<file path="config.mk">
export PLATFORM = asap7
export DESIGN_NAME = mem_access_unit
export DESIGN_NICKNAME = d
export VERILOG_FILES = /design/src/rtl/mem_access_unit.sv
export SDC_FILE = /design/constraint.sdc
export NUM_CORES = 1
export LEC_CHECK = 0
export BUFFER_PORTS_ARGS = -buffer_cell BUFx2_ASAP7_75t_R
export CAP_MARGIN = 15
export CORE_MARGIN = 1.2
export CORE_UTILIZATION = 53
export CORNER = BC
export DETAILED_ROUTE_END_ITERATION = 8
export PLACE_DENSITY = 0.79
export SETUP_SLACK_MARGIN = 5.0
export SYNTH_ARGS = -nofsm -noshare
export SYNTH_HDL_FRONTEND = slang
export SYNTH_SLANG_ARGS = --single-unit
export TNS_END_PERCENT = 10
</file>
<file path="constraint.sdc">
# times in ps, capacitances in fF
create_clock -name clk -period 220 [get_ports clk]
set_input_delay 11 -clock clk [delete_from_list [all_inputs] [get_ports clk]]
set_output_delay 11 -clock clk [all_outputs]
set_load 5 [all_outputs]
</file>
<file path="src/rtl/mem_access_unit.sv">
// Load/store sequencer: turns byte/half/word requests into word-aligned RAM reads and read-modify-write stores.
// 1-4 RAM cycles plus one DONE (or FAULT) cycle; busy is high throughout and requests are ignored until IDLE.
`timescale 1ns/1ps
module mem_access_unit #(
  parameter int ALLOW_MISALIGNED = 1
) (
  input  logic        clk,
  input  logic        rst,
  input  logic        req_valid,
  input  logic        req_is_store,
  input  logic [1:0]  req_size,
  input  logic        req_signed,
  input  logic [31:0] req_addr,
  input  logic [31:0] req_wdata,
  output logic        busy,
  output logic        done,
  output logic        fault,
  output logic [31:0] rdata,
  output logic [31:0] ram_address,
  output logic        ram_is_store,
  output logic [31:0] ram_wdata,
  input  logic [31:0] ram_rdata
);

  typedef enum logic [2:0] {
    S_IDLE, S_RD0, S_RD1, S_WR0, S_WR1, S_DONE, S_FAULT
  } state_t;

  state_t      r_state;
  logic        r_is_store;
  logic        r_signed;
  logic [1:0]  r_size;
  logic [31:0] r_addr;
  logic [31:0] r_wdata;
  logic [31:0] r_word0;
  logic        r_busy;
  logic        r_done;
  logic        r_fault;
  logic        r_ram_is_store;
  logic [31:0] r_rdata;
  logic [31:0] r_ram_address;
  logic [31:0] r_ram_wdata;

  function automatic logic [7:0] size_mask(input logic [1:0] size);
    logic [7:0] m;
    case (size)
      2'd0:    m = 8'h01;
      2'd1:    m = 8'h03;
      default: m = 8'h0F;
    endcase
    return m;
  endfunction

  function automatic logic [31:0] merge(input logic [31:0] old_w, input logic [31:0] new_w,
                                        input logic [3:0] sel);
    logic [31:0] m;
    for (int i = 0; i < 4; i++) begin
      m[8*i +: 8] = sel[i] ? new_w[8*i +: 8] : old_w[8*i +: 8];
    end
    return m;
  endfunction

  // Decode of the request offered in IDLE
  logic        w_in_misaligned;
  logic        w_in_fault;
  logic        w_in_store_word;
  logic [31:0] w_in_w0;

  assign w_in_misaligned = (req_size == 2'd1 && req_addr[0]) ||
                           (req_size == 2'd2 && req_addr[1:0] != 2'd0);
  assign w_in_fault      = (req_size == 2'd3) || (ALLOW_MISALIGNED == 0 && w_in_misaligned);
  assign w_in_store_word = req_is_store && req_size == 2'd2 && req_addr[1:0] == 2'd0;
  assign w_in_w0         = {req_addr[31:2], 2'b00};

  // Decode of the latched request
  logic [1:0]  w_off;
  logic [31:0] w_w0;
  logic [31:0] w_w1;
  logic [7:0]  w_mask;
  logic        w_spans;
  logic [63:0] w_wshift;
  logic [31:0] w_merge0;
  logic [31:0] w_merge1;
  logic [31:0] w_lo;
  logic [31:0] w_hi;
  logic [31:0] w_ld_raw;
  logic [31:0] w_ld_ext;

  assign w_off    = r_addr[1:0];
  assign w_w0     = {r_addr[31:2], 2'b00};
  assign w_w1     = w_w0 + 32'd4;
  assign w_mask   = size_mask(r_size) << w_off;
  assign w_spans  = |w_mask[7:4];
  assign w_wshift = {32'b0, r_wdata} << {w_off, 3'b000};
  assign w_merge0 = merge(ram_rdata, w_wshift[31:0], w_mask[3:0]);
  assign w_merge1 = merge(ram_rdata, w_wshift[63:32], w_mask[7:4]);

  // In RD1 the low word was captured during RD0 and the live read is the high word
  assign w_lo     = (r_state == S_RD1) ? r_word0 : ram_rdata;
  assign w_hi     = (r_state == S_RD1) ? ram_rdata : 32'd0;
  assign w_ld_raw = 32'({w_hi, w_lo} >> {w_off, 3'b000});

  always_comb begin
    w_ld_ext = w_ld_raw;
    case (r_size)
      2'd0:    w_ld_ext = {{24{r_signed & w_ld_raw[7]}}, w_ld_raw[7:0]};
      2'd1:    w_ld_ext = {{16{r_signed & w_ld_raw[15]}}, w_ld_raw[15:0]};
      default: w_ld_ext = w_ld_raw;
    endcase
  end

  always_ff @(posedge clk) begin
    if (rst) begin
      r_state        <= S_IDLE;
      r_is_store     <= 1'b0;
      r_signed       <= 1'b0;
      r_size         <= 2'd0;
      r_addr         <= 32'd0;
      r_wdata        <= 32'd0;
      r_word0        <= 32'd0;
      r_busy         <= 1'b0;
      r_done         <= 1'b0;
      r_fault        <= 1'b0;
      r_ram_is_store <= 1'b0;
      r_rdata        <= 32'd0;
      r_ram_address  <= 32'd0;
      r_ram_wdata    <= 32'd0;
    end else begin
      r_done         <= 1'b0;
      r_fault        <= 1'b0;
      r_ram_is_store <= 1'b0;
      case (r_state)
        S_IDLE: begin
          if (req_valid) begin
            r_is_store <= req_is_store;
            r_signed   <= req_signed;
            r_size     <= req_size;
            r_addr     <= req_addr;
            r_wdata    <= req_wdata;
            r_busy     <= 1'b1;
            if (w_in_fault) begin
              r_state <= S_FAULT;
              r_fault <= 1'b1;
            end else if (w_in_store_word) begin
              r_state        <= S_WR0;
              r_ram_address  <= w_in_w0;
              r_ram_is_store <= 1'b1;
              r_ram_wdata    <= req_wdata;
            end else begin
              r_state       <= S_RD0;
              r_ram_address <= w_in_w0;
            end
          end
        end
        S_RD0: begin
          if (r_is_store) begin
            r_state        <= S_WR0;
            r_ram_is_store <= 1'b1;
            r_ram_wdata    <= w_merge0;
          end else if (w_spans) begin
            r_state       <= S_RD1;
            r_word0       <= ram_rdata;
            r_ram_address <= w_w1;
          end else begin
            r_state <= S_DONE;
            r_done  <= 1'b1;
            r_rdata <= w_ld_ext;
          end
        end
        S_RD1: begin
          if (r_is_store) begin
            r_state        <= S_WR1;
            r_ram_is_store <= 1'b1;
            r_ram_wdata    <= w_merge1;
          end else begin
            r_state <= S_DONE;
            r_done  <= 1'b1;
            r_rdata <= w_ld_ext;
          end
        end
        S_WR0: begin
          if (w_spans) begin
            r_state       <= S_RD1;
            r_ram_address <= w_w1;
          end else begin
            r_state <= S_DONE;
            r_done  <= 1'b1;
          end
        end
        S_WR1: begin
          r_state <= S_DONE;
          r_done  <= 1'b1;
        end
        default: begin
          r_state <= S_IDLE;
          r_busy  <= 1'b0;
        end
      endcase
    end
  end

  assign busy         = r_busy;
  assign done         = r_done;
  assign fault        = r_fault;
  assign rdata        = r_rdata;
  assign ram_address  = r_ram_address;
  assign ram_is_store = r_ram_is_store;
  assign ram_wdata    = r_ram_wdata;

endmodule

</file>
==> flow_summary_export.csv, run 1 <==
group,metric,value,unit
grt,grt_pass1_vias,15700,
final_layout,final_cell_mix,"BUFx2 (549), OA211x2 (262), DFFHQNx1 (199)",
route,dr_wl_m4,861,um
die,dieArea,427,um2
clock_tree,clock_sinks,201,
placement,dp.cells,1801,
timing,setup_viol,39,
grt,overflow,0,
timing,fin_skew,6.65,ps
timing,tightest_slew,107,ps
clock_tree,tritoncts,"done",
grt,grtUsageTotal,15.0,%
critical_path,path_depth,6,
synth,synth_compound_area_share,36.2,%
synth,synthAdderAreaFrac,0,%
critical_path,cp_slowest_stage_delay,45,ps
final_layout,areaGrowthSynthToFinish,31.7,%
min_path,min_path_type,"in2reg",
synth,ys_ff_latch,201,
critical_path,crit_path_cell_trace,"OR5x1 -> OR4x2 -> OR4x1 -> XNOR2x1 -> AO221x1 -> AOI21x1",
synth,synth_comb_area_leader,"compound AO/OA/AOI/OAI gates",
critical_path,crit_family,"simple AND/OR/NAND/NOR gates",
min_path,min_path_cells,5,
synth,syn-instance-count,1463,
placement,hpwl,3660,um
timing,report.final.slew_viol_count,0,
critical_path,cp_slowest_cell,"OR5x1",
final_layout,layout_commonest_cell,"BUFx2",
grt,grt_start_max_net_pins,49,
die,start_util,53.7,%
timing,relSlewSlack,66.7,%
final_layout,fill_cells,1509,
clock_tree,cts_root_buf,"BUFx4",
critical_path,cp_max_fo,7,
final_layout,antenna_cells,0,
pwr,ir_drop,0.00924,V
placement,gp_congestion,0.645,
placement,pre_cts_slack,-15.0,ps
final_layout,layout.cells.non_filler,2192,
clock_tree,clkLatencyLatePin,74,ps
final_layout,fin_util,70.8,%
final_layout,fin_nets,2145,
synth,synthSimpleGateAreaFrac,19.6,%
synth,ys_warn_count,1,
route,antenna_left,0,
die,fp.dieW,20.7,um
placement,port-buffer-count,200,
die,die_y,20.7,um
route,wl_m3,2730,um
critical_path,critical_path_arrival,291,ps
critical_path,reg2regPathDepth,6,
synth,ys_seq_area_share,33.1,%
grt,grt_pass1_wl,8330,um
route,wl_m2,1800,um
critical_path,cp.required,277,ps
synth,synth_xor_area_share,1.19,%
die,num_rows,67,
clock_tree,numCtsBuffers,25,
synth,syn_area,177,um2
synth,syn_avg_cell_area,0.121,um2
clock_tree,clockBufferDepth,3,
route,via_per_inst,8.03,
clock_tree,clk_pin_slew_worst_paths,12,ps
synth,synth_cell_types,35,
clock_tree,htreeDepth,1,
die,core-area,329,um2
timing,hold_viol_final,0,
timing,min_period,234,ps
route,vias,17600,
timing,grt_setup_unrepaired,"yes",
route,dr.pass1.iters,4,
status,violations,"setup timing",
route,remaining_drc_errors,0,
pwr,pwr_density_cell,32500,mW/mm2
route,first_iter_violations,527,
route,wl,5630,um
route,post_drt_wl_per_cell,2.57,um
final_layout,drive_gt1_share,55.8,%
status,status,"finished, violations left",
pwr,leakage,157,nW
die,io_pins,203,
critical_path,crit_type,"reg2reg",
critical_path,crit_buf_inv,0,
timing,hold_slack,1.89,ps
critical_path,crit_path_end_kind,"flip-flop",
timing,period_share,107,%
critical_path,crit_path_start_kind,"flip-flop",
job,cap_violations,0,
timing,max_freq,4.27,GHz
timing,fin_ws,-14.4,ps
## Yosys cell counts, drive strengths merged
cell / count / share of area, %
XOR2: 7 / 0.63
AOI221: 23 / 2.7
AO221: 36 / 3.0
XNOR2: 6 / 0.55
AND2: 32 / 1.6
TIELO: 1 / 0.025
AND3: 36 / 1.8
OA21: 39 / 2.3
NAND3: 1 / 0.091
AO32: 30 / 2.0
AO211: 1 / 0.13
NOR2: 20 / 0.99
INV: 174 / 4.3
AO222: 1 / 0.099
OR5: 3 / 0.20
OAI21: 8 / 0.53
OR2: 55 / 2.7
AND4: 7 / 0.40
AO21: 129 / 6.4
AOI21: 16 / 1.1
BUF: 128 / 5.5
OA211: 262 / 17
AOI22: 1 / 0.082
DFFHQN: 201 / 33
OR3: 60 / 3.0
OR4: 11 / 0.64
NAND2: 167 / 8.3
AOI211: 8 / 0.79
## cells by family (layout without fill, tap and decap cells)
family / after synthesis / count (layout)
flip-flops: 201 / 201
other: 1 / 2
AND/OR/NAND/NOR: 392 / 393
XOR/XNOR: 13 / 13
buffers and inverters: 302 / 895
AO/OA/AOI/OAI: 554 / 554
## where the power goes
part / leakage (nW) / total (W) / internal [W] / switching [W]
sequential: 32.8 / 0.00227 / 0.00201 / 0.000256
clock: 5.37 / 0.00123 / 0.000706 / 0.000526
combinational: 119 / 0.00407 / 0.00194 / 0.00213
## stage by stage
stage	TNS (ps)	power [W]	cell area, um2
after floorplan	-310	0.00518	177
after global placement	-106	0.00597	199
after detailed placement	-200	0.00599	199
after CTS	-10.6	0.00740	231
after global routing	-324	0.00773	233
final	-217	0.00757	233
## layer usage
layer / vias up / global-route usage [%] / share of wire, %
M1: 6407 / - / -
M2: 9174 / 34.1 / 32
M7: - / 0 / 0
M5: 4 / 3.60 / 4.1
M6: 0 / 0 / 0.11
M3: 1758 / 31.2 / 48
M4: 261 / 3.86 / 15
## repair_timing
item | in CTS | in global routing
setup buffers | 1 | 3
pin swaps | 2 | 55
endpoints found under the setup margin | 74 | 125
cloned | 1 | 1
gates resized for setup | 11 | 39
endpoints found under the hold margin | 190 | 6
hold buffers | 336 | 6
## state kept, by name, indices dropped and copies added, names as in the netlist
signal        count
fault             1
done              1
ram_is_store      1
rdata            32
r_size            2
r_state           3
busy              1
r_addr           32
ram_address      30
r_signed          1
r_wdata          32
r_word0          32
ram_wdata        32
r_is_store        1
## final timing paths
check	start	to	slack, ps
hold reg to reg	ram_address[9]	ram_address[9]	41
hold / removal	req_valid	busy	2
setup / recovery	r_addr[5]	ram_address[21]	-14
setup reg to reg	r_addr[5]	ram_address[21]	-14
## cell type report
| type | count | area [um2] | area share [%] |
|---|---|---|---|
| clock buffers | 41 | 6.18 | 2.65 |
| clock inverters | 2 | 0.394 | 0.169 |
| inverters | 174 | 7.70 | 3.30 |
| multi-input cells | 960 | 102 | 43.8 |
| flip-flops and latches | 201 | 58.6 | 25.2 |
| well taps | 134 | 3.91 | 1.68 |
| tie cells | 2 | 0.0875 | 0.0375 |
| repair buffers | 678 | 54.1 | 23.2 |
## worst reg2reg max path, stage by stage (launching register included)
cell and delay (ps):
DFFHQNx1 40, OR5x1 45, OR4x2 46, OR4x1 36, XNOR2x1 18, AO221x1 25, AOI21x1 11
Power figures use the tool's default switching activity.
==> run 2: changes to the inputs <==
Settings changed: SETUP_SLACK_MARGIN 5.0 to not set.
==> run 2 against run 1 <==
The flow still finishes with violations (setup timing). Flip-flop and latch count stayed put. Sequential share of layout area is 0.16 points higher. Cell count is 0.41% lower. Via count is 1.1% lower. Final area is 0.62% lower. Die area stayed put. Clock power hardly changed. Worst setup slack better by 3.8 ps. Global-route usage hardly changed. First-iteration DRC count is 25% higher. Critical path type unchanged. Largest power group unchanged.
==> flow_summary_export.csv, run 2 (synthesis results as in run 1) <==
group,metric,value,unit
timing,fin_skew,6.39,ps
timing,relSlewSlack,67.8,%
critical_path,crit_path_cell_trace,"OR5x1 -> OR4x2 -> BUFx6f -> OR4x1 -> XOR2x2 -> AO21x1 -> OA211x2",
timing,hold_slack,2.02,ps
grt,grtUsageTotal,15.0,%
final_layout,fin_nets,2136,
route,via_per_inst,7.98,
pwr,pwr_density_cell,32600,mW/mm2
critical_path,path_depth,7,
timing,grt_setup_unrepaired,"yes",
clock_tree,numCtsBuffers,23,
grt,grt_start_max_net_pins,46,
min_path,min_path_type,"in2reg",
die,dieArea,427,um2
clock_tree,clockBufferDepth,3,
critical_path,crit_path_end_kind,"flip-flop",
pwr,leakage,156,nW
final_layout,antenna_cells,0,
critical_path,cp_max_fo,5,
route,wl,5610,um
critical_path,cp_slowest_cell,"OR4x2",
critical_path,cp_slowest_stage_delay,40,ps
critical_path,crit_path_start_kind,"flip-flop",
route,dr.pass1.iters,4,
route,first_iter_violations,658,
timing,fin_ws,-10.6,ps
critical_path,crit_buf_inv,1,
die,fp.dieW,20.7,um
critical_path,crit_family,"simple AND/OR/NAND/NOR gates",
final_layout,final_cell_mix,"BUFx2 (533), OA211x2 (262), DFFHQNx1 (198)",
placement,hpwl,3600,um
route,remaining_drc_errors,0,
placement,pre_cts_slack,-8.23,ps
route,antenna_left,0,
timing,fin_setup_tns,-121,ps
placement,port-buffer-count,200,
route,post_drt_wl_per_cell,2.57,um
clock_tree,htreeDepth,1,
placement,gp_congestion,0.621,
clock_tree,clkLatencyLatePin,72,ps
critical_path,crit_type,"reg2reg",
timing,setup_viol,38,
timing,report.final.slew_viol_count,0,
die,core-area,329,um2
timing,tightest_slew,103,ps
grt,grt_pass1_vias,15700,
clock_tree,cts_root_buf,"BUFx4",
timing,hold_viol_final,0,
critical_path,reg2regPathDepth,7,
job,cap_violations,0,
clock_tree,tritoncts,"done",
die,die_y,20.7,um
grt,grt_pass1_wl,8310,um
status,violations,"setup timing",
pwr,ir_drop,0.0118,V
timing,period_share,105,%
final_layout,layout_commonest_cell,"BUFx2",
die,start_util,53.7,%
status,status,"finished, violations left",
critical_path,cp.required,283,ps
grt,overflow,0,
placement,dp.cells,1805,
clock_tree,clock_sinks,201,
timing,max_freq,4.34,GHz
die,num_rows,67,
final_layout,layout.cells.non_filler,2183,
die,io_pins,203,
clock_tree,clk_pin_slew_worst_paths,13,ps
timing,min_period,231,ps
min_path,min_path_cells,5,
final_layout,drive_gt1_share,55.4,%
critical_path,critical_path_arrival,294,ps
route,vias,17400,
final_layout,areaGrowthSynthToFinish,30.9,%
==> run 2: cell count changes in the layout (fill, tap and decap cells not counted), sizes merged <==
cell and delta:
BUF -8, CKINVDC -1, INV +1, OR4 -1
==> run 2: layer usage <==
layer,vias up,track usage [%],wire length (um)
M7,-,0,0
M6,0,0,1
M5,2,4.45,274
M4,287,5.82,965
M3,1781,29.6,2630
M2,8963,33.3,1730
M1,6386,-,-
==> run 2: cell type report <==
cell class | instances | area, um2
multi-input cells | 959 | 102
inverters | 174 | 7.67
flip-flops and latches | 201 | 58.7
repair buffers | 672 | 53.6
well taps | 134 | 3.91
clock buffers | 39 | 5.92
tie cells | 2 | 0.0875
clock inverters | 2 | 0.146
fillers | 1528 | 97.6
==> run 2: path summary, 6_finish.rpt <==
path                endpoint  slack [ps]      startpoint
min              r_wdata[21]           2   req_wdata[21]
min reg2reg   ram_address[6]          41  ram_address[6]
max reg2reg  ram_address[31]         -11       r_addr[6]
max          ram_address[31]         -11       r_addr[6]
==> run 2: worst min-delay path, cell delays in order <==
cell     delay, ps
BUFx2           11
BUFx2           12
BUFx2           13
OR2x2           15
OA211x2         23
==> run 2: power by group <==
group          leakage (nW)  switching, W  total, W  internal, W
Sequential             32.9      0.000256   0.00227      0.00201
Clock                  5.11      0.000526   0.00120     0.000673
Combinational           118       0.00212   0.00408      0.00196
Total                   156       0.00290   0.00755      0.00465
==> run 2: what timing repair did <==
item | in CTS | in global routing
gates cloned | 0 | 1
setup endpoints to repair | 33 | 111
hold buffers | 325 | 3
endpoints found under the hold margin | 191 | 3
setup buffers | 5 | 3
pin swaps | 4 | 21
gates resized for setup | 4 | 31
==> run 2: stage by stage <==
step           cell area [um2]  total power [W]  utilization [%]
2_1_floorplan              177          0.00517                -
5_1_grt                    232          0.00771             70.3
4_1_cts                    230          0.00739             69.8
6_report                   232          0.00755             70.3
3_3_place_gp               199          0.00599             60.6
3_5_place_dp               199          0.00601             60.6
